The PDK used here is ASAP7 with modified .lib files: the timing, capacitance and power values were changed, while the .lef, .gds and wire RC files are unchanged. All results below are for the modified .lib, and differ from what the original PDK gives.

`src/rtl/vga_sync_gen_if.sv`:
```
// Sync/position bundle from the VGA timing master to every draw module.
// The master drives all signals; draw modules only observe them.
interface vga_sync_gen_if;
    logic       hSync;
    logic       vSync;
    logic [9:0] display_x_pos;
    logic [9:0] display_y_pos;
    logic       active;
    logic       line_start;
    logic       frame_start;

    modport master (
        output hSync, vSync, display_x_pos, display_y_pos, active, line_start, frame_start
    );

    modport slave (
        input  hSync, vSync, display_x_pos, display_y_pos, active, line_start, frame_start
    );
endinterface

```
`src/rtl/vga_sync_gen.sv`:
```
// VGA timing master: free-running pixel/line counters with registered sync, active and
// line/frame markers, all derived from the next count so they change on the same edge.
module vga_sync_gen #(
    parameter int H_ACTIVE = 640,
    parameter int H_FP     = 16,
    parameter int H_SYNC   = 96,
    parameter int H_BP     = 48,
    parameter int V_ACTIVE = 480,
    parameter int V_FP     = 10,
    parameter int V_SYNC   = 2,
    parameter int V_BP     = 33,
    parameter bit SYNC_POL = 1'b0
) (
    input  logic           i_CLK,
    input  logic           i_RST_N,
    input  logic           i_pix_en,
    vga_sync_gen_if.master vga
);

    // Totals must fit the 10-bit counters (<= 1024).
    localparam int H_TOTAL = H_ACTIVE + H_FP + H_SYNC + H_BP;
    localparam int V_TOTAL = V_ACTIVE + V_FP + V_SYNC + V_BP;

    localparam logic [9:0] H_LAST       = 10'(H_TOTAL - 1);
    localparam logic [9:0] V_LAST       = 10'(V_TOTAL - 1);
    localparam logic [9:0] H_ACT_END    = 10'(H_ACTIVE);
    localparam logic [9:0] V_ACT_END    = 10'(V_ACTIVE);
    localparam logic [9:0] H_SYNC_START = 10'(H_ACTIVE + H_FP);
    localparam logic [9:0] H_SYNC_END   = 10'(H_ACTIVE + H_FP + H_SYNC);
    localparam logic [9:0] V_SYNC_START = 10'(V_ACTIVE + V_FP);
    localparam logic [9:0] V_SYNC_END   = 10'(V_ACTIVE + V_FP + V_SYNC);

    logic [9:0] x_q, y_q;
    logic [9:0] x_nxt, y_nxt;
    logic       x_wrap;
    logic       hsync_q, vsync_q, active_q, line_start_q, frame_start_q;
    logic       hsync_nxt, vsync_nxt, active_nxt;

    always_comb begin
        x_wrap = (x_q == H_LAST);
        x_nxt  = x_wrap ? 10'd0 : x_q + 10'd1;
        y_nxt  = y_q;
        if (x_wrap) begin
            y_nxt = (y_q == V_LAST) ? 10'd0 : y_q + 10'd1;
        end
    end

    always_comb begin
        hsync_nxt  = ((x_nxt >= H_SYNC_START) && (x_nxt < H_SYNC_END)) ? SYNC_POL : ~SYNC_POL;
        vsync_nxt  = ((y_nxt >= V_SYNC_START) && (y_nxt < V_SYNC_END)) ? SYNC_POL : ~SYNC_POL;
        active_nxt = (x_nxt < H_ACT_END) && (y_nxt < V_ACT_END);
    end

    // Without a pixel enable everything holds except the markers, which are one-enable pulses.
    always_ff @(posedge i_CLK or negedge i_RST_N) begin
        if (!i_RST_N) begin
            x_q           <= '0;
            y_q           <= '0;
            hsync_q       <= ~SYNC_POL;
            vsync_q       <= ~SYNC_POL;
            active_q      <= 1'b0;
            line_start_q  <= 1'b0;
            frame_start_q <= 1'b0;
        end else if (i_pix_en) begin
            x_q           <= x_nxt;
            y_q           <= y_nxt;
            hsync_q       <= hsync_nxt;
            vsync_q       <= vsync_nxt;
            active_q      <= active_nxt;
            line_start_q  <= (x_nxt == 10'd0);
            frame_start_q <= (x_nxt == 10'd0) && (y_nxt == 10'd0);
        end else begin
            line_start_q  <= 1'b0;
            frame_start_q <= 1'b0;
        end
    end

    assign vga.hSync         = hsync_q;
    assign vga.vSync         = vsync_q;
    assign vga.display_x_pos = x_q;
    assign vga.display_y_pos = y_q;
    assign vga.active        = active_q;
    assign vga.line_start    = line_start_q;
    assign vga.frame_start   = frame_start_q;

endmodule

```
`src/flat_wrapper.sv`:
```
// flat-port wrapper written by rule: the top's interface ports become plain ports
module vga_sync_gen_flat 
#(
    parameter int H_ACTIVE = 640,
    parameter int H_FP     = 16,
    parameter int H_SYNC   = 96,
    parameter int H_BP     = 48,
    parameter int V_ACTIVE = 480,
    parameter int V_FP     = 10,
    parameter int V_SYNC   = 2,
    parameter int V_BP     = 33,
    parameter bit SYNC_POL = 1'b0
)
  (i_CLK, i_RST_N, i_pix_en, vga_hSync, vga_vSync, vga_display_x_pos, vga_display_y_pos, vga_active, vga_line_start, vga_frame_start);
  vga_sync_gen_if vga_i ();
  input  logic i_CLK;
  input  logic i_RST_N;
  input  logic i_pix_en;
  output wire logic [$bits(vga_i.hSync)-1:0] vga_hSync;
  output wire logic [$bits(vga_i.vSync)-1:0] vga_vSync;
  output wire logic [$bits(vga_i.display_x_pos)-1:0] vga_display_x_pos;
  output wire logic [$bits(vga_i.display_y_pos)-1:0] vga_display_y_pos;
  output wire logic [$bits(vga_i.active)-1:0] vga_active;
  output wire logic [$bits(vga_i.line_start)-1:0] vga_line_start;
  output wire logic [$bits(vga_i.frame_start)-1:0] vga_frame_start;
  assign vga_hSync = vga_i.hSync;
  assign vga_vSync = vga_i.vSync;
  assign vga_display_x_pos = vga_i.display_x_pos;
  assign vga_display_y_pos = vga_i.display_y_pos;
  assign vga_active = vga_i.active;
  assign vga_line_start = vga_i.line_start;
  assign vga_frame_start = vga_i.frame_start;
  vga_sync_gen #(.H_ACTIVE(H_ACTIVE), .H_FP(H_FP), .H_SYNC(H_SYNC), .H_BP(H_BP), .V_ACTIVE(V_ACTIVE), .V_FP(V_FP), .V_SYNC(V_SYNC), .V_BP(V_BP), .SYNC_POL(SYNC_POL)) u_core (.i_CLK(i_CLK), .i_RST_N(i_RST_N), .i_pix_en(i_pix_en), .vga(vga_i));
endmodule
```
`config.mk`:
```
export PLATFORM = asap7
export DESIGN_NAME = vga_sync_gen_flat
export DESIGN_NICKNAME = d
export VERILOG_FILES = /design/src/rtl/vga_sync_gen_if.sv /design/src/rtl/vga_sync_gen.sv /design/src/flat_wrapper.sv
export SDC_FILE = /design/constraint.sdc
export NUM_CORES = 1
export LEC_CHECK = 0
export BUFFER_PORTS_ARGS = -buffer_cell BUFx2_ASAP7_75t_R
export CAP_MARGIN = 20
export CORE_MARGIN = 1
export CORE_UTILIZATION = 45
export CORNER = WC
export DETAILED_ROUTE_END_ITERATION = 10
export PLACE_DENSITY_LB_ADDON = 0.08
export SYNTH_ARGS = -nofsm -noshare
export SYNTH_HDL_FRONTEND = slang
export SYNTH_SLANG_ARGS = --single-unit
export TNS_END_PERCENT = 1
export WC_NLDM_LIB_FILES = /design/modified/asap7sc7p5t_AO_RVT_SS_nldm_211120.lib /design/modified/asap7sc7p5t_INVBUF_RVT_SS_nldm_220122.lib /design/modified/asap7sc7p5t_OA_RVT_SS_nldm_211120.lib /design/modified/asap7sc7p5t_SIMPLE_RVT_SS_nldm_211120.lib /design/modified/asap7sc7p5t_SEQ_RVT_SS_nldm_220123.lib
```
`constraint.sdc`:
```
# times in ps, capacitances in fF
create_clock -name i_CLK -period 570 [get_ports i_CLK]
set_clock_uncertainty 10 [all_clocks]
set_input_delay 28.5 -clock i_CLK [delete_from_list [all_inputs] [get_ports i_CLK]]
set_output_delay 28.5 -clock i_CLK [all_outputs]
set_load 1 [all_outputs]
```
`asap7_excerpts/config.mk`:
```
# Some lines of asap7/config.mk
# A value set with ?= is a default, which the design's own settings replace.
export DONT_USE_CELLS          = *x1p*_ASAP7* *xp*_ASAP7*
export DONT_USE_CELLS          += SDF* ICG*
export PLACE_DENSITY ?= 0.60
export MIN_ROUTING_LAYER       ?= M2
export MIN_CLK_ROUTING_LAYER   ?= M4
export MAX_ROUTING_LAYER       ?= M7
```
`asap7_excerpts/tech.lef`:
```
# Some lines of asap7/lef/asap7_tech_1x_201209.lef
LAYER M2
  TYPE ROUTING ;
  DIRECTION HORIZONTAL ;
  WIDTH 0.018 ;
  PITCH 0.045 0.036 ;
END M2
LAYER M3
  TYPE ROUTING ;
  DIRECTION VERTICAL ;
  PITCH 0.036 ;
  WIDTH 0.018 ;
END M3
LAYER M4
  TYPE ROUTING ;
  DIRECTION HORIZONTAL ;
  PITCH 0.048 ;
  WIDTH 0.024 ;
END M4
LAYER M5
  TYPE ROUTING ;
  DIRECTION VERTICAL ;
  PITCH 0.048 ;
  WIDTH 0.024 ;
END M5
LAYER M6
  TYPE ROUTING ;
  DIRECTION HORIZONTAL ;
  PITCH 0.064 ;
  WIDTH 0.032 ;
END M6
LAYER M7
  TYPE ROUTING ;
  DIRECTION VERTICAL ;
  PITCH 0.064 ;
  WIDTH 0.032 ;
  TYPE ROUTING ;
  DIRECTION VERTICAL ;
END M7
# Some lines of asap7/lef/asap7sc7p5t_28_R_1x_220121a.lef
SITE asap7sc7p5t
  CLASS CORE ;
  SIZE 0.054 BY 0.270 ;
END asap7sc7p5t
```
`asap7_excerpts/setRC.tcl`:
```
# Some lines of asap7/setRC.tcl
# Resistance in kohm and capacitance in fF, per um of wire. Final timing uses extracted values instead.
set_layer_rc -layer M2 -resistance 4.62311E-02 -capacitance 1.84542E-01
set_layer_rc -layer M3 -resistance 3.63251E-02 -capacitance 1.53955E-01
set_layer_rc -layer M4 -resistance 2.03083E-02 -capacitance 1.89434E-01
set_layer_rc -layer M5 -resistance 1.93005E-02 -capacitance 1.71593E-01
set_layer_rc -layer M6 -resistance 1.18619E-02 -capacitance 1.76146E-01
set_layer_rc -layer M7 -resistance 1.25311E-02 -capacitance 1.47030E-01
set_wire_rc -signal -resistance 3.23151E-02 -capacitance 1.73323E-01
set_wire_rc -clock -resistance 5.13971E-02 -capacitance 1.44549E-01
```
`asap7_excerpts/modified/cells.lib`:
```
/* modified .lib (not the original values) */
/* Excerpt of the modified library that the flow read. Cells: for some kinds of gate, the type with
   the most total area after synthesis of run 1. Some cells of the worst setup path after layout of
   run 1 are included. Delay tables are given for some arcs of that path, cut to the rows and
   columns near its slews and loads. Of an arc's conditions, only those that set its delay on the
   path are kept. The other tables are samples, cut to their first index points. All files have the
   units and conditions of the first. Other cells, attributes and tables are omitted. */
/* /design/modified/asap7sc7p5t_AO_RVT_SS_nldm_211120.lib (modified) */
library (asap7sc7p5t_AO_RVT_SS_nldm_211120) {
  delay_model : table_lookup;
  capacitive_load_unit (1,ff);
  leakage_power_unit : "1pW";
  time_unit : "1ps";
  voltage_unit : "1V";
  nom_voltage : 0.63;
  lu_table_template (delay_template_7x7_x1) {
    variable_1 : input_net_transition;
    variable_2 : total_output_net_capacitance;
  }
  cell (AO21x1_ASAP7_75t_R) {
    area : 0.08748;
    leakage_power () {
      value : 3414.52;
    }
    pin (Y) {
      direction : output;
      function : "(A1 * A2) + (B)";
    }
    pin (A1) {
      direction : input;
      capacitance : 0.571102;
    }
    pin (A2) {
      direction : input;
      capacitance : 0.58636;
    }
    pin (B) {
      direction : input;
      capacitance : 0.587347;
    }
  }
  cell (AO32x1_ASAP7_75t_R) {
    area : 0.11664;
    pin (Y) {
      direction : output;
      function : "(A1 * A2 * A3) + (B1 * B2)";
      timing () {
        related_pin : "A1";
        timing_sense : positive_unate;
        timing_type : combinational;
        when : "(A2 * A3 * B1 * !B2)";
        cell_rise (delay_template_7x7_x1) {
          index_1 ("10, 20, 40, 80");
          index_2 ("0.72, 1.44, 2.88");
          values ( \
            "34.8019, 40.8874, 51.461", \
            "37.9609, 44.0339, 54.6234", \
            "44.1883, 50.2646, 60.8696", \
            "53.6999, 59.9568, 70.7732" \
          );
        }
      }
    }
    pin (A1) {
      direction : input;
      capacitance : 0.518346;
    }
    pin (A2) {
      direction : input;
      capacitance : 0.424968;
    }
    pin (A3) {
      direction : input;
      capacitance : 0.478581;
    }
    pin (B1) {
      direction : input;
      capacitance : 0.461085;
    }
    pin (B2) {
      direction : input;
      capacitance : 0.414134;
    }
  }
}
/* /design/modified/asap7sc7p5t_INVBUF_RVT_SS_nldm_220122.lib (modified) */
library (asap7sc7p5t_INVBUF_RVT_SS_nldm_211120) {
  lu_table_template (delay_template_7x7_x1) {
    variable_1 : input_net_transition;
    variable_2 : total_output_net_capacitance;
  }
  power_lut_template (power_template_7x7_x1) {
    variable_1 : input_transition_time;
    variable_2 : total_output_net_capacitance;
  }
  cell (BUFx6f_ASAP7_75t_R) {
    area : 0.1458;
    leakage_power () {
      value : 8090.53;
    }
    pin (Y) {
      direction : output;
      function : "A";
      timing () {
        related_pin : "A";
        timing_sense : positive_unate;
        timing_type : combinational;
        cell_rise (delay_template_7x7_x1) {
          index_1 ("5, 10");
          index_2 ("2.88, 5.76");
          values ( \
            "22.9975, 27.2399", \
            "25.1276, 29.4422" \
          );
        }
      }
    }
    pin (A) {
      direction : input;
      capacitance : 1.23116;
    }
  }
  cell (INVx1_ASAP7_75t_R) {
    area : 0.04374;
    leakage_power () {
      value : 806.16;
    }
    pin (Y) {
      direction : output;
      function : "!A";
      timing () {
        related_pin : "A";
        timing_sense : negative_unate;
        timing_type : combinational;
        cell_rise (delay_template_7x7_x1) {
          index_1 ("5, 10");
          index_2 ("0.72, 1.44");
          values ( \
            "8.64435, 12.7223", \
            "10.1838, 14.2898" \
          );
        }
      }
      internal_power () {
        related_pin : "A";
        rise_power (power_template_7x7_x1) {
          index_1 ("5, 10, 20");
          index_2 ("0.72, 1.44");
          values ( \
            "0.0594446, 0.0603623", \
            "0.0577453, 0.0590533", \
            "0.0557982, 0.0567025" \
          );
        }
      }
    }
    pin (A) {
      direction : input;
      capacitance : 0.584554;
    }
  }
}
/* /design/modified/asap7sc7p5t_OA_RVT_SS_nldm_211120.lib (modified) */
library (asap7sc7p5t_OA_RVT_SS_nldm_211120) {
  lu_table_template (delay_template_7x7_x1) {
    variable_1 : input_net_transition;
    variable_2 : total_output_net_capacitance;
  }
  cell (OA21x2_ASAP7_75t_R) {
    area : 0.10206;
    pin (Y) {
      direction : output;
      function : "(A1 * B) + (A2 * B)";
      timing () {
        related_pin : "A2";
        timing_sense : positive_unate;
        timing_type : combinational;
        cell_rise (delay_template_7x7_x1) {
          index_1 ("10, 20, 40, 80");
          index_2 ("1.44, 2.88");
          values ( \
            "45.1498, 53.5668", \
            "49.9154, 58.2468", \
            "59.0792, 67.3747", \
            "73.2402, 81.6842" \
          );
        }
      }
    }
    pin (A1) {
      direction : input;
      capacitance : 0.507875;
    }
    pin (A2) {
      direction : input;
      capacitance : 0.537495;
    }
    pin (B) {
      direction : input;
      capacitance : 0.526292;
    }
  }
  cell (OAI21x1_ASAP7_75t_R) {
    area : 0.11664;
    leakage_power () {
      value : 2157.41;
    }
    pin (Y) {
      direction : output;
      function : "(!A1 * !A2) + (!B)";
    }
    pin (A1) {
      direction : input;
      capacitance : 1.01796;
    }
    pin (A2) {
      direction : input;
      capacitance : 0.865623;
    }
    pin (B) {
      direction : input;
      capacitance : 1.15588;
    }
  }
}
/* /design/modified/asap7sc7p5t_SIMPLE_RVT_SS_nldm_211120.lib (modified) */
library (asap7sc7p5t_SIMPLE_RVT_SS_nldm_211120) {
  lu_table_template (delay_template_7x7_x1) {
    variable_1 : input_net_transition;
    variable_2 : total_output_net_capacitance;
  }
  power_lut_template (power_template_7x7_x1) {
    variable_1 : input_transition_time;
    variable_2 : total_output_net_capacitance;
  }
  cell (AND2x2_ASAP7_75t_R) {
    area : 0.08748;
    leakage_power () {
      value : 2619.81;
    }
    pin (Y) {
      direction : output;
      function : "(A * B)";
      timing () {
        related_pin : "A";
        timing_sense : positive_unate;
        timing_type : combinational;
        cell_rise (delay_template_7x7_x1) {
          index_1 ("5, 10");
          index_2 ("1.44, 2.88");
          values ( \
            "24.0819, 28.9105", \
            "25.2954, 30.1217" \
          );
        }
      }
    }
    pin (A) {
      direction : input;
      capacitance : 0.51462;
    }
    pin (B) {
      direction : input;
      capacitance : 0.563946;
    }
  }
  cell (NAND2x1_ASAP7_75t_R) {
    area : 0.08748;
    leakage_power () {
      value : 2355.97;
    }
    pin (Y) {
      direction : output;
      function : "(!A) + (!B)";
      timing () {
        related_pin : "A";
        timing_sense : negative_unate;
        timing_type : combinational;
        cell_rise (delay_template_7x7_x1) {
          index_1 ("5, 10, 20");
          index_2 ("0.72, 1.44, 2.88");
          values ( \
            "16.1529, 21.2748, 31.3027", \
            "17.9272, 23.0931, 33.1626", \
            "21.7448, 26.8793, 36.9491" \
          );
        }
      }
    }
    pin (A) {
      direction : input;
      capacitance : 0.721421;
    }
    pin (B) {
      direction : input;
      capacitance : 0.721066;
    }
  }
  cell (NOR2x1_ASAP7_75t_R) {
    area : 0.08748;
    leakage_power () {
      value : 1582.46;
    }
    pin (Y) {
      direction : output;
      function : "(!A * !B)";
      timing () {
        related_pin : "B";
        timing_sense : negative_unate;
        timing_type : combinational;
        cell_rise (delay_template_7x7_x1) {
          index_1 ("40, 80");
          index_2 ("0.72, 1.44");
          values ( \
            "17.0094, 22.2954", \
            "21.0955, 28.0479" \
          );
        }
      }
    }
    pin (A) {
      direction : input;
      capacitance : 1.08124;
    }
    pin (B) {
      direction : input;
      capacitance : 1.099;
    }
  }
  cell (OR3x1_ASAP7_75t_R) {
    area : 0.08748;
    leakage_power () {
      value : 2331.38;
    }
    pin (Y) {
      direction : output;
      function : "(A) + (B) + (C)";
    }
    pin (A) {
      direction : input;
      capacitance : 0.422868;
    }
    pin (B) {
      direction : input;
      capacitance : 0.393395;
    }
    pin (C) {
      direction : input;
      capacitance : 0.393796;
    }
  }
  cell (OR5x1_ASAP7_75t_R) {
    area : 0.11664;
    pin (Y) {
      direction : output;
      function : "(A) + (B) + (C) + (D) + (E)";
      timing () {
        related_pin : "D";
        timing_sense : positive_unate;
        timing_type : combinational;
        cell_fall (delay_template_7x7_x1) {
          index_1 ("40, 80, 160");
          index_2 ("2.88, 5.76, 11.52");
          values ( \
            "74.3977, 88.6736, 113.092", \
            "78.8553, 93.1197, 117.583", \
            "85.4464, 100.079, 124.942" \
          );
        }
      }
      timing () {
        related_pin : "E";
        timing_sense : positive_unate;
        timing_type : combinational;
        cell_fall (delay_template_7x7_x1) {
          index_1 ("40, 80");
          index_2 ("0.72, 1.44, 2.88");
          values ( \
            "60.6694, 66.2607, 75.1133", \
            "64.7584, 70.3286, 79.1446" \
          );
        }
      }
    }
    pin (A) {
      direction : input;
      capacitance : 0.371955;
    }
    pin (B) {
      direction : input;
      capacitance : 0.334749;
    }
    pin (C) {
      direction : input;
      capacitance : 0.333559;
    }
    pin (D) {
      direction : input;
      capacitance : 0.334545;
    }
    pin (E) {
      direction : input;
      capacitance : 0.363186;
    }
  }
  cell (TIEHIx1_ASAP7_75t_R) {
    area : 0.04374;
    leakage_power () {
      value : 1.77178;
    }
    pin (H) {
      direction : output;
      function : "1";
    }
  }
  cell (XNOR2x2_ASAP7_75t_R) {
    area : 0.16038;
    leakage_power () {
      value : 3837.55;
    }
    pin (Y) {
      direction : output;
      function : "(A * B) + (!A * !B)";
      timing () {
        related_pin : "A";
        timing_sense : positive_unate;
        timing_type : combinational;
        when : "B";
        cell_rise (delay_template_7x7_x1) {
          index_1 ("5, 10");
          index_2 ("1.44, 2.88, 5.76");
          values ( \
            "30.2923, 35.8828, 45.5422", \
            "31.5495, 37.1419, 46.8022" \
          );
        }
      }
      internal_power () {
        related_pin : "B";
        when : "!A";
        rise_power (power_template_7x7_x1) {
          index_1 ("5, 10, 20");
          index_2 ("1.44, 2.88");
          values ( \
            "0.227725, 0.230974", \
            "0.225641, 0.228822", \
            "0.223586, 0.226785" \
          );
        }
      }
    }
    pin (A) {
      direction : input;
      capacitance : 0.820994;
    }
    pin (B) {
      direction : input;
      capacitance : 0.7815;
    }
  }
}
/* /design/modified/asap7sc7p5t_SEQ_RVT_SS_nldm_220123.lib (modified) */
library (asap7sc7p5t_SEQ_RVT_SS_nldm_220123) {
  lu_table_template (delay_template_7x7) {
    variable_1 : input_net_transition;
    variable_2 : total_output_net_capacitance;
  }
  power_lut_template (passive_power_template_7x1) {
    variable_1 : input_transition_time;
  }
  cell (DFFASRHQNx1_ASAP7_75t_R) {
    area : 0.37908;
    leakage_power () {
      value : 6727.38;
    }
    pin (QN) {
      direction : output;
      function : "IQN";
      timing () {
        related_pin : "CLK";
        timing_sense : non_unate;
        timing_type : rising_edge;
        cell_fall (delay_template_7x7) {
          index_1 ("40, 80");
          index_2 ("0.72, 1.44, 2.88");
          values ( \
            "131.754, 145.03, 165.213", \
            "147.396, 160.724, 180.908" \
          );
        }
      }
    }
    pin (CLK) {
      direction : input;
      capacitance : 0.394924;
      internal_power () {
        when : "(!D * !RESETN * !SETN * !QN)";
        rise_power (passive_power_template_7x1) {
          index_1 ("5, 10, 20");
          values ( \
            "0.137974, 0.136952, 0.135334" \
          );
        }
      }
    }
    pin (D) {
      direction : input;
      capacitance : 0.480308;
    }
    pin (RESETN) {
      direction : input;
      capacitance : 0.640663;
    }
    pin (SETN) {
      direction : input;
      capacitance : 0.934033;
    }
    ff (IQN,IQNN) {
      clear : "!SETN";
      clocked_on : "CLK";
      next_state : "!D";
      preset : "!RESETN";
    }
  }
}
```
The following results are with the modified .lib, not the original.
Word-level counts from Yosys, hierarchy flattened
Cells that the tools add are included.
- bits in registers: 25
- input port bits: 3
- output and inout port bits: 25
- logic and storage cells: 30
- add/subtract/negate cells: 2
- order comparisons: 6
- eq/ne operators: 2
- muxes and demuxes: 7
- reductions and logical operators: 6
- operators by type and width (kind ; count):
    10-bit 2-to-1 mux ; 3
    10-bit by 1-bit adder with 10-bit output, second input constant ; 2
    10-bit equality test, second input constant ; 2
    10-bit zero test ; 2
    10-bit less-than comparator, second input constant ; 2
    10-bit by 9-bit less-than comparator with 1-bit output, second input constant ; 2
    10-bit >= comparator, second input constant ; 1
    10-bit by 9-bit >= comparator with 1-bit output, second input constant ; 1
    1-bit logical AND ; 4
    1-bit 2-to-1 mux ; 4

Depth between registers and ports, before layout
Gate-level depths: netlist of run 1.
- word-level depth: 6
- mapped depth: 8
- depth with buffers taken out: 6

Least setup slack after synthesis of run 1
OpenSTA, ideal clock, no wires.
- kind: register to register
- start point: register u_core.x_q[3], in the netlist u_core.vga.display_x_pos[3]
- end point: register u_core.vsync_q, in the netlist u_core.vga.vSync
- library setup time: 51.8 ps
- data arrival time: 518.5 ps
- required time: 508.2 ps
- setup slack: -10.3 ps
- stages on the path, launching flop included: 9
- buffers on the path: 2
- period minus slack after synthesis: 580.3 ps
- cells stage by stage: DFFASRHQNx1 -> OR5x1 -> BUFx6f -> OR5x1 -> BUFx6f -> OR2x4 -> AO32x1 -> INVx1 -> OA31x2
- word-level cells in the longest chain between the ends: 5
- elaborated cells between the ends (all ways): 6
- those cells by class: order compare (2); eq/ne (1); mux (2); reduce/logical (1)
- RTL lines (what ; line ; source):
    start, declared ; vga_sync_gen.sv:33 ; logic [9:0] x_q, y_q;
    start signal, assigned ; vga_sync_gen.sv:65 ; x_q <= x_nxt;
    10-bit equality test * ; vga_sync_gen.sv:40 ; x_wrap = (x_q == H_LAST);
    10-bit 2-to-1 mux * ; vga_sync_gen.sv:43 ; if (x_wrap) begin
    10-bit by 9-bit >= comparator with 1-bit output / 10-bit by 9-bit less-than comparator with 1-bit output (equally long branches) ; vga_sync_gen.sv:50 ; vsync_nxt = ((y_nxt >= V_SYNC_START) && (y_nxt < V_SYNC_END)) ? SYNC_POL : ~SYNC_POL;
    1-bit logical AND * ; vga_sync_gen.sv:50 ;
    1-bit 2-to-1 mux * ; vga_sync_gen.sv:50 ;
    end signal, assigned ; vga_sync_gen.sv:60 ; vsync_q <= ~SYNC_POL;
    end signal, assigned ; vga_sync_gen.sv:68 ; vsync_q <= vsync_nxt;
    end, declared ; vga_sync_gen.sv:36 ; logic hsync_q, vsync_q, active_q, line_start_q, frame_start_q;
Mark *: on every way between the ends. The rest lies on a longest branch, timed or not.
A chain may end at the register's enable or synchronous reset.

Worst setup path in the final report of run 1
- start point: register u_core.x_q[1], in the netlist u_core.vga.display_x_pos[1]
- end point: register u_core.active_q, in the netlist u_core.vga.active
- word-level cells in the longest chain between the ends: 4
- elaborated cells between the ends (all ways): 7
- those cells by class: add/sub (1); order compare (2); eq/ne (1); mux (2); reduce/logical (1)
- RTL lines (what ; line ; source):
    10-bit by 1-bit adder with 10-bit output / 10-bit equality test (equally long branches) ; vga_sync_gen.sv:41, vga_sync_gen.sv:40 ;
    10-bit 2-to-1 mux (on tied branches) ; vga_sync_gen.sv:41, vga_sync_gen.sv:43 ;
    10-bit less-than comparator / 10-bit by 9-bit less-than comparator with 1-bit output (equally long branches) ; vga_sync_gen.sv:51 ; active_nxt = (x_nxt < H_ACT_END) && (y_nxt < V_ACT_END);
    1-bit logical AND * ; vga_sync_gen.sv:51 ;
    end signal, assigned ; vga_sync_gen.sv:69 ; active_q <= active_nxt;
    end, declared ; vga_sync_gen.sv:36 ;
Marks and branches as above.

The excerpt's cells in the synthesized netlist of run 1
- cells by type (cell type ; count ; total area (sq um)):
    DFFASRHQNx1 ; 25 ; 9.477
    XNOR2x2 ; 13 ; 2.085
    INVx1 ; 27 ; 1.181
    NOR2x1 ; 11 ; 0.962
    OAI21x1 ; 7 ; 0.816
    NAND2x1 ; 9 ; 0.787
    OR3x1 ; 9 ; 0.787
    BUFx6f ; 5 ; 0.729
    AO21x1 ; 8 ; 0.700
    AND2x2 ; 7 ; 0.612
    OA21x2 ; 5 ; 0.510
    AO32x1 ; 4 ; 0.467
    OR5x1 ; 3 ; 0.350
    TIEHIx1 ; 1 ; 0.044
    types not in the excerpt (22) ; 40 ; 4.636
    all cells ; 174 ; 24.144

Slew, load and delay along the final worst setup path of run 1
Extracted parasitics: loads include the wires, and delays are computed at the effective capacitance, not at the whole load.
- kind: register to register
- clock arrival at the launching flip-flop: 85.7 ps
- arc by arc (cell type ; pins ; edge in and out ; input wire delay (ps) ; input slew (ps) ; fanout ; load (fF) ; arc delay (ps) ; arrival at the output (ps)):
    DFFASRHQNx1 ; CLK->QN ; rise->fall ; 0.0 ; 78.0 ; 2 ; 1.18 ; 155.2 ; 240.8
    OR5x1 ; E->Y ; fall->fall ; 0.1 ; 58.0 ; 2 ; 1.08 ; 65.2 ; 306.2
    OR5x1 ; A->Y ; fall->fall ; 0.1 ; 23.7 ; 9 ; 7.32 ; 83.6 ; 389.8
    OR5x1 ; D->Y ; fall->fall ; 0.8 ; 76.0 ; 6 ; 6.15 ; 94.2 ; 484.8
    NOR2x1 ; B->Y ; fall->rise ; 0.3 ; 65.8 ; 1 ; 0.61 ; 18.6 ; 503.8
    OA21x2 ; A2->Y ; rise->rise ; 0.0 ; 24.1 ; 2 ; 1.64 ; 53.0 ; 556.8
    AO32x1 ; A1->Y ; rise->rise ; 0.1 ; 31.9 ; 1 ; 0.56 ; 40.3 ; 597.1
- data arrival time: 597.2 ps
- required time: 622.8 ps
- setup slack: 25.6 ps

The following results are with the modified .lib, not the original.
==> results of run 1 <==
## layout make-up
cell class              count  area share
well taps                  52      0.0509
flip-flops and latches     25       0.318
tie cells                  25      0.0367
repair buffers             52       0.127
multi-input cells         110       0.413
inverters                  29      0.0436
clock buffers               3     0.00735
clock inverters             1     0.00294
## sequential cells by signal, summed over array words and instances (netlist names)
register                  flops
u_core.vga.hSync              1
u_core.vga.active             1
u_core.vga.frame_start        1
u_core.vga.display_y_pos     10
u_core.vga.vSync              1
u_core.vga.display_x_pos     10
u_core.vga.line_start         1
## worst max-delay path: cells and delay by family (launching register included)
family	cells	cell delay, ps
and+or+nand+nor	4	262
AOI/OAI and AO/OA	2	93
DFF	1	155
## worst min-delay path by stage
| stage | to | cells past startpoint | start |
|---|---|---|---|
| 2_1_floorplan | u_core.vga.hSync | 0 | i_RST_N |
| 3_3_place_gp | u_core.vga.line_start | 1 | i_RST_N |
| 3_5_place_dp | u_core.vga.line_start | 1 | i_RST_N |
| 4_1_cts | u_core.vga.active | 4 | i_RST_N |
| 5_1_grt | u_core.vga.active | 4 | i_RST_N |
| 6_report | u_core.vga.frame_start | 4 | i_RST_N |
## cell usage in the layout, fill, tap and decap left out, drive strengths merged, types with 3 or more instances in the layout
master / Yosys / final
AND2: 7 / 7
AND4: 4 / 4
AO21: 8 / 8
AO32: 4 / 4
AOI21: 3 / 3
BUF: 9 / 55
DFFASRHQN: 25 / 25
INV: 29 / 30
NAND2: 9 / 9
NOR2: 11 / 11
OA21: 5 / 5
OA211: 3 / 3
OAI21: 7 / 7
OR2: 7 / 7
OR3: 9 / 9
OR4: 7 / 7
OR5: 4 / 4
TIEHI: 1 / 25
XNOR2: 14 / 14
## what timing repair did
action,4_1_cts,5_1_grt
endpoints found under the hold margin,33,0
hold buffers,6,0
setup buffers,0,0
## per-stage QoR
stage	hold slack, ps	std cells
floorplan	-42.3	198
global placement	44.5	287
detailed placement	45.2	287
CTS	5.25	297
global route	7.88	297
finish	1.87	297
## cell usage after synthesis (all sizes together)
master	count
AOI21	3
NOR2	11
OA22	1
AO21	8
BUF	9
OA211	3
NAND3	1
INV	29
AND5	1
AND4	4
OR2	7
OAI21	7
AO32	4
XNOR2	14
AND2	7
TIEHI	1
DFFASRHQN	25
OR3	9
AO31	1
AOI211	1
NOR3	1
AND3	1
OA31	1
OR5	4
OA21	5
NAND2	9
OR4	7
## power by group through the flow
stage | clock [uW] | sequential [uW] | combinational, uW
final | 16.1 | 35.1 | 57.7
after global routing | 17.3 | 35.7 | 62.3
after CTS | 16.2 | 35.2 | 58.4
after detailed placement | 0 | 35.9 | 57.7
after global placement | 0 | 35.7 | 57.2
after floorplan | 0 | 40.3 | 35.7
## cell families after synthesis
kind of cell | count (synthesis) | synth area share
AND/OR/NAND/NOR | 62 | 0.251
buffers and inverters | 38 | 0.0966
AO/OA/AOI/OAI | 34 | 0.164
flip-flops | 25 | 0.393
XOR/XNOR | 14 | 0.0936
other | 1 | 0.00181
## routing by layer
| layer | GRT usage | part of all wire | wire, um | up-vias |
|---|---|---|---|---|
| M1 | - | - | - | 695 |
| M2 | 0.144 | 0.36 | 169 | 974 |
| M3 | 0.152 | 0.54 | 251 | 79 |
| M4 | 0.0169 | 0.069 | 32 | 15 |
| M5 | 0.0186 | 0.024 | 11 | 0 |
| M6 | 0 | 0 | 0 | 0 |
| M7 | 0 | 0 | 0 | - |
==> summary.md, run 1 <==
| Metric | Value |
|---|---|
| Outcome | complete, no violations |
| Clock latency at the later pin of the worst-skew pair | 86 ps |
| Area fraction of the dominant cell type after synthesis | 0.393 |
| Sw power | 51.8 uW |
| Grt total ovfl | 0 |
| Place WS | 32.0 ps |
| Design area | 29.8 sq um |
| Final WL | 465 um |
| Reg-to-reg endpoint | u_core.vga.active |
| Worst rel slew slack | 0.447 |
| Synth warn | 1 |
| CTS Buf Count | 3 |
| Final net count | 249 |
| Startpoint types | register |
| Height of the die | 9.32 um |
| Drt drc | 0 |
| Total number of vias | 1763 |
| Port bufs | 27 |
| Register area | 9.48 sq um |
| Multi-input gate area | approximately 12 sq um |
| RSZ-0062 raised after global routing | false |
| Switching Fraction | 0.476 |
| H-tree Lvls | 1 |
| Cell area power density | 3660 nW/um^2 |
| Gpl congestion | 0.547 |
| All-layer global routing usage | 0.0685 |
| Die X | ~9.3 um |
| Power, Total | 109 uW |
| Buffer depth of the longest clock path | 2 |
| Logic pwr share | 0.530 |
| Final setup viols | 0 |
| Leak | 0.448 uW |
| Crit Reg-Reg Startpoint | u_core.vga.display_x_pos[1] |
| Synthesized area | 24.1 sq um |
| Vias per std cell | 5.94 |
| Crit end category | register |
| Core Region | 51.2 sq um |
| Cell taking the most area after synthesis | DFFASRHQNx1 |
| Int Pwr | 56.6 uW |
| Vias in the first global route | approximately 1700 |
| Critical-path top delay cell | DFFASRHQNx1 |
| Layout fillers | ~310 |
| Distinct cells, synth | 36 |
| Post-route ant nets | 0 |
| Final hold viol count | 0 |
| Avg Synthesized Cell Area | 0.139 sq um |
| Register area share after synthesis | 0.393 |
| WS Path Type | reg -> reg |
| Peak VDD IR | 0.912 mV |
| Most used cell, CP | OR5x1 |
| Pins Over Slew Limit | 0 |
| Starting Density | 0.472 |
| N_diodes | 0 |
| Clock slew at reported path FFs | about 78 ps |
| Fmax | 1840 MHz |
| Post-synthesis register bit count | 25 |
| Share of layout cells above drive strength 1 | 0.412 |
| Drt initial violations | 28 |
| DP Area | 29.0 sq um |
| Clock share of power | 0.148 |
| Crit path to | u_core.vga.active |
| First-pass DRT Iterations | 2 |
| Total Neg Setup Slack | 0 ps |
| Resize count post-CTS | 0 |
| Crit path from | u_core.vga.display_x_pos[1] |
| First-pass GRT wire length | 775 um |
| Row cnt | 26 |
| Final Util | 0.582 |
| Area grow syn2layout | 23.3% |
| Crit path largest cell delay | 155 ps |
| Reg2reg path depth | 6 |
| CP Data Required Time | 623 ps |
| Root Buffer Master | BUFx2 |
| Worst endpoint data arrival time | 597 ps |
| CTS tree | built |
| Crit-path max FO | 9 |
| DP HPWL | 359 um |
| Wire per inst | 1.57 um |
| Crit-path cells | OR5x1 > OR5x1 > OR5x1 > NOR2x1 > OA21x2 > AO32x1 |
| Ranking of synthesized cells by area | DFFASRHQNx1, XNOR2x2, INVx1 |
| Worst R2R Setup Slack | 26 ps |
| Die area | 86.9 sq um |
| Synthesized netlist cell count | approximately 170 |
| Final worst slack | 25.6 ps |
| Type of the tightest min-delay check | in -> async |
| Slew @ Worst Pin | 177 ps |
| Period utilisation layout | 0.955 |
| Reg power frac | 0.322 |
| Boundary Pins | 28 |
| Max-cap viol count | 0 |
| Largest net degree at the start of global routing | 26 |
| Final min period | 544 ps |
| CTS sink cnt | 25 |
(Power assumes the default switching activity.)
==> run 2: changes to the inputs <==
--- a/config.mk
+++ b/config.mk
@@ -11,7 +11,7 @@
 export CORE_UTILIZATION = 45
 export CORNER = WC
 export DETAILED_ROUTE_END_ITERATION = 10
-export PLACE_DENSITY_LB_ADDON = 0.08
+export PLACE_DENSITY = 0.77
 export SYNTH_ARGS = -nofsm -noshare
 export SYNTH_HDL_FRONTEND = slang
 export SYNTH_SLANG_ARGS = --single-unit
The following results are with the modified .lib, not the original.
==> summary.md, run 2 (synthesis results as in run 1) <==
| Metric | Value |
|---|---|
| Final WL | 447 um (-3.9%) |
| Most common cell after layout, fill and taps aside | BUFx2 |
| Clock latency at the later pin of the worst-skew pair | 83 ps (-3 ps) |
| Area grow syn2layout | 22.6% |
| Commonest non-fill, non-tap cells in the layout | BUFx2, INVx1, DFFASRHQNx1, TIEHIx1, XNOR2x2 |
| Share of layout cells above drive strength 1 | 0.405 (-0.00729) |
| Final hold viol count | 0 (unchanged) |
| Cell depth of the worst setup path | 6 (unchanged) |
| CTS tree | built |
| Final worst slack | 28.8 ps (+3.18 ps) |
| WS Path Type | reg -> reg |
| DP HPWL | 347 um (-3.3%) |
| Period utilisation layout | 0.949 (-0.00559) |
| Grt total ovfl | 0 (unchanged) |
| Die area | 86.9 sq um (unchanged) |
| Largest net degree at the start of global routing | 26 (unchanged) |
| Buffer depth of the longest clock path | 2 (unchanged) |
| Total number of vias | 1772 (+0.51%) |
| Reg-to-reg endpoint | u_core.vga.active |
| Port bufs | 27 (unchanged) |
| Cell area power density | 3660 nW/um^2 (+0.22%) |
| Peak VDD IR | 0.979 mV (+7.4%) |
| Critical-path top delay cell | DFFASRHQNx1 |
| Type of the tightest min-delay check | in -> reg |
| Wire per inst | 1.52 um (-2.9%) |
| Final Util | 0.579 (-0.00313) |
| Final setup viols | 0 (unchanged) |
| Total Neg Setup Slack | 0 ps (unchanged) |
| Reg2reg path depth | 6 (unchanged) |
| Worst endpoint data arrival time | 582 ps (-15 ps) |
| Root Buffer Master | BUFx2 |
| Crit-path max FO | 8 (-1) |
| CP Data Required Time | 611 ps (-12 ps) |
| Final net count | 246 (-1.2%) |
| Clock slew at reported path FFs | 70 ps (-8 ps) |
| Worst R2R Setup Slack | 29 ps (+3 ps) |
| All-layer global routing usage | 0.0651 (-0.00339) |
| First-pass DRT Iterations | 3 (+1) |
| Drt initial violations | 9 (-68%) |
| First-pass GRT wire length | 741 um (-4.4%) |
| Crit end category | register |
| DP Area | 28.9 sq um (-0.50%) |
| Slew @ Worst Pin | 179 ps (+2.11 ps) |
| Row cnt | 26 (unchanged) |
| Crit-path cells | OR5x1 > OR5x1 > OR5x1 > NOR2x1 > OA21x2 > AO32x1 |
| Core Region | 51.2 sq um (unchanged) |
| Pins Over Slew Limit | 0 (unchanged) |
| CTS Buf Count | 3 (unchanged) |
| Crit path from | u_core.vga.display_x_pos[1] |
| Post-CTS Setup Bufs | 0 (unchanged) |
| Fmax | 1850 MHz (+0.59%) |
| H-tree Lvls | 1 (unchanged) |
| Vias per std cell | 6.03 (+1.5%) |
| Worst rel slew slack | 0.440 (-0.00661) |
| Crit path buffers/inverters | 0 (unchanged) |
| Top Family by Delay on Critical Path | simple AND/OR/NAND/NOR gates |
| Die X | 9.32 um (unchanged) |
| Crit path largest cell delay | 149 ps (-6 ps) |
| Starting Density | 0.472 (unchanged) |
| N_diodes | 0 (unchanged) |
| Crit path to | u_core.vga.active |
| Hold Slack | 5.89 ps (+4.02 ps) |
| Most used cell, CP | OR5x1 |
| CTS sink cnt | 25 (unchanged) |
| Design area | 29.6 sq um (-0.54%) |
| Hold_sp | i_pix_en |
| Boundary Pins | 28 (unchanged) |
| Vias in the first global route | 1697 (-0.35%) |
| Max-cap viol count | 0 (unchanged) |
| Drt drc | 0 (unchanged) |
| Leak | 0.446 uW (-0.57%) |
| Startpoint types | register |
| Final min period | 541 ps (-3.18 ps) |
| Crit Reg-Reg Startpoint | u_core.vga.display_x_pos[1] |
| Gpl congestion | 0.507 (-7.2%) |
| Outcome | complete, no violations |
| Post-route ant nets | 0 (unchanged) |
| RSZ-0062 raised after global routing | false |
| Place WS | 39.0 ps (+7.02 ps) |
| Height of the die | 9.32 um (unchanged) |
[run 2: changes by cell type in the layout (fill, tap and decap cells not counted), sizes merged]
cell and change:
BUF -2, INV -1
[run 2: stage by stage]
| stage | power [uW] | cells |
|---|---|---|
| final | 109 | 294 |
| after detailed placement | 92.6 | 285 |
| after floorplan | 76.0 | 198 |
| after CTS | 109 | 294 |
| after global placement | 92.0 | 285 |
| after global routing | 114 | 294 |
[run 2: area by class of cell]
type / count / area, sq um
Sequential cell: 25 / 9.48
Tie cell: 25 / 1.09
Fill cell: 281 / 21.6
Clock buffer: 4 / 0.365
Tap cell: 52 / 1.52
Timing Repair Buffer: 49 / 3.57
Inverter: 29 / 1.30
Multi-Input combinational cell: 110 / 12.3
[run 2: what timing repair did]
| item | 4_1_cts | 5_1_grt |
|---|---|---|
| hold buffers | 5 | 0 |
| hold endpoints to repair | 33 | 0 |
| setup endpoints to repair | 0 | 0 |
| resized for setup | 0 | 0 |
[run 2: power breakdown]
group / internal, uW / switching [uW] / leakage [uW] / total [uW]
Clock: 4.71 / 11.7 / 0.00809 / 16.5
Sequential: 30.2 / 5.42 / 0.102 / 35.7
Combinational: 22.8 / 33.2 / 0.335 / 56.3
[run 2: worst min-delay path, stage by stage]
cell and delay [ps]:
BUFx2 26, BUFx2 52, XNOR2x2 44
[run 2: worst min-delay path by stage]
stage | to | depth (start not counted)
6_report | u_core.vga.display_x_pos[0] | 3
5_1_grt | u_core.vga.display_x_pos[0] | 3
4_1_cts | u_core.vga.display_x_pos[0] | 3
3_5_place_dp | u_core.vga.display_y_pos[9] | 1
3_3_place_gp | u_core.vga.active | 1
2_1_floorplan | u_core.vga.hSync | 0
[run 2: layer usage]
metal,GRT usage,wire (um),vias up,share of wire
M7,0,0,-,0
M6,0,0,0,0
M5,0.0166,10,0,0.022
M4,0.0202,41,16,0.092
M3,0.142,235,104,0.53
M2,0.137,160,963,0.36
M1,-,-,689,-
==> run 3: changes to the inputs <==
--- a/config.mk
+++ b/config.mk
@@ -12,6 +12,7 @@
 export CORNER = WC
 export DETAILED_ROUTE_END_ITERATION = 10
 export PLACE_DENSITY = 0.77
+export REMOVE_ABC_BUFFERS = 1
 export SYNTH_ARGS = -nofsm -noshare
 export SYNTH_HDL_FRONTEND = slang
 export SYNTH_SLANG_ARGS = --single-unit
--- a/constraint.sdc
+++ b/constraint.sdc
@@ -3,4 +3,4 @@
 set_clock_uncertainty 10 [all_clocks]
 set_input_delay 28.5 -clock i_CLK [delete_from_list [all_inputs] [get_ports i_CLK]]
 set_output_delay 28.5 -clock i_CLK [all_outputs]
-set_load 1 [all_outputs]
+set_load 10 [all_outputs]
The following results are with the modified .lib, not the original.
==> summary.md, run 3 (synthesis results as in run 1) <==
| Metric | Value |
|---|---|
| Outcome | complete, no violations |
| Layout fillers | 280 (-0.36%) |
| Max-cap viol count | 0 (unchanged) |
| Final hold viol count | 0 (unchanged) |
| Grt total ovfl | 0 (unchanged) |
| Die X | 9.32 um (unchanged) |
| Buffer depth of the longest clock path | 2 (unchanged) |
| Crit end category | register |
| Drt initial violations | 24 (+15) |
| Final worst slack | 15.7 ps (-13.1 ps) |
| Most common cell after layout, fill and taps aside | BUFx2 |
| CP Data Required Time | 611 ps (about the same) |
| Peak VDD IR | 1.29 mV (+31%) |
| Reg2reg path depth | 7 (+1) |
| Vias per std cell | 5.95 (-1.3%) |
| Slew @ Worst Pin | 173 ps (-5.90 ps) |
| Core Region | 51.2 sq um (unchanged) |
| Clock latency at the later pin of the worst-skew pair | 82 ps (about the same) |
| Vias in the first global route | 1564 (-7.8%) |
| WS Path Type | reg -> reg |
| Area grow syn2layout | 22.6% (unchanged) |
| CTS sink cnt | 25 (unchanged) |
| Hold Slack | 5.91 ps (+0.0240 ps) |
| Fmax | 1800 MHz (-2.4%) |
| Share of layout cells above drive strength 1 | 0.407 (+0.00245) |
| Final net count | 247 (+0.41%) |
| RSZ-0062 raised after global routing | false |
| Largest net degree at the start of global routing | 26 (unchanged) |
| Gpl congestion | 0.534 (+5.2%) |
| Pins Over Slew Limit | 0 (unchanged) |
| Boundary Pins | 28 (unchanged) |
| Power, Total | 139 uW (+28%) |
| Port bufs | 27 (unchanged) |
| Post-route ant nets | 0 (unchanged) |
| Final WL | 430 um (-3.8%) |
| CTS tree | built |
| Final setup viols | 0 (unchanged) |
| Total Neg Setup Slack | 0 ps (unchanged) |
| Type of the tightest min-delay check | in -> async |
| Drt drc | 0 (unchanged) |
| N_diodes | 0 (unchanged) |
| All-layer global routing usage | 0.0621 (-0.00300) |
| Total number of vias | 1755 (-0.96%) |
| First-pass GRT wire length | 700 um (-5.5%) |
| DP Area | 29.0 sq um (+0.25%) |
| Design area | 29.6 sq um (unchanged) |
| Worst rel slew slack | 0.458 (+0.0184) |
| Root Buffer Master | BUFx2 |
| Startpoint types | register |
| Starting Density | 0.472 (unchanged) |
| Height of the die | 9.32 um (unchanged) |
| Period utilisation layout | 0.972 (+0.0230) |
| Die area | 86.9 sq um (unchanged) |
| CTS Buf Count | 3 (unchanged) |
| Crit-path max FO | 9 (+1) |
| First-pass DRT Iterations | 3 (unchanged) |
| DP HPWL | 339 um (-2.4%) |
| Row cnt | 26 (unchanged) |
| Wire per inst | 1.46 um (-4.1%) |
| Commonest non-fill, non-tap cells in the layout | BUFx2, INVx1, DFFASRHQNx1, TIEHIx1, XNOR2x2 |
| Leak | 0.446 uW (about the same) |
| Cell area power density | 4680 nW/um^2 (+28%) |
| H-tree Lvls | 1 (unchanged) |
| Clock slew at reported path FFs | 68 ps (-2 ps) |
| Worst endpoint data arrival time | 595 ps (+13 ps) |
| Final min period | 554 ps (+13.1 ps) |
| Place WS | 31.4 ps (-7.58 ps) |
-- run 3: changes by cell type in the layout (fill, tap and decap cells not counted) --
| cell | before | now |
|---|---|---|
| BUFx6f | 1 | 0 |
| BUFx2 | 52 | 54 |
-- run 3: final cells by class --
type                            count  area, sq um  share of cell area
Clock buffer                        4        0.292             0.00985
Tie cell                           25         1.09              0.0369
Tap cell                           52         1.52              0.0512
Sequential cell                    25         9.48               0.320
Multi-Input combinational cell    110         12.3               0.415
Timing Repair Buffer               50         3.65               0.123
Inverter                           29         1.30              0.0438
-- run 3: final timing paths --
path / from / end / slack (ps)
setup / recovery: u_core.vga.display_x_pos[1] / u_core.vga.frame_start / 16
hold / removal: i_RST_N / u_core.vga.display_y_pos[4] / 6
setup reg to reg: u_core.vga.display_x_pos[1] / u_core.vga.frame_start / 16
hold reg to reg: u_core.vga.active / u_core.vga.active / 115
max in group asynchronous: i_RST_N / u_core.vga.hSync / 424
min in group i_CLK: i_pix_en / u_core.vga.display_x_pos[8] / 11
-- run 3: worst max-delay path: stages (launching register included) --
cell         delay (ps)
DFFASRHQNx1         154
OR5x1                69
OR5x1                89
BUFx2                60
NOR2x1               15
AO21x1               39
AND4x2               46
AND4x1               38
-- run 3: timing repair --
item / 4_1_cts / 5_1_grt
gates resized for setup: 0 / 0
endpoints found under the setup margin: 0 / 0
setup buffers: 0 / 0
endpoints found under the hold margin: 32 / 0
hold buffers: 5 / 0
-- run 3: per-layer routing --
| layer | vias up | routed length [um] | GRT usage |
|---|---|---|---|
| M7 | - | 0 | 0 |
| M6 | 0 | 0 | 0 |
| M5 | 0 | 20 | 0.0279 |
| M4 | 20 | 40 | 0.0136 |
| M3 | 99 | 207 | 0.123 |
| M2 | 945 | 162 | 0.139 |
| M1 | 691 | - | - |
-- run 3: through the flow --
step / instances / utilization
after floorplan: 189 / -
after global placement: 286 / 0.566
after detailed placement: 286 / 0.566
after CTS: 295 / 0.579
after global routing: 295 / 0.579
final: 295 / 0.579
-- run 3: report_power, final --
part,total (uW),internal [uW],switching [uW],leakage [uW]
sequential,35.6,30.2,5.33,0.102
combinational,88.3,23.2,64.8,0.338
clock,14.8,3.35,11.4,0.00539
total,139,56.7,81.5,0.446
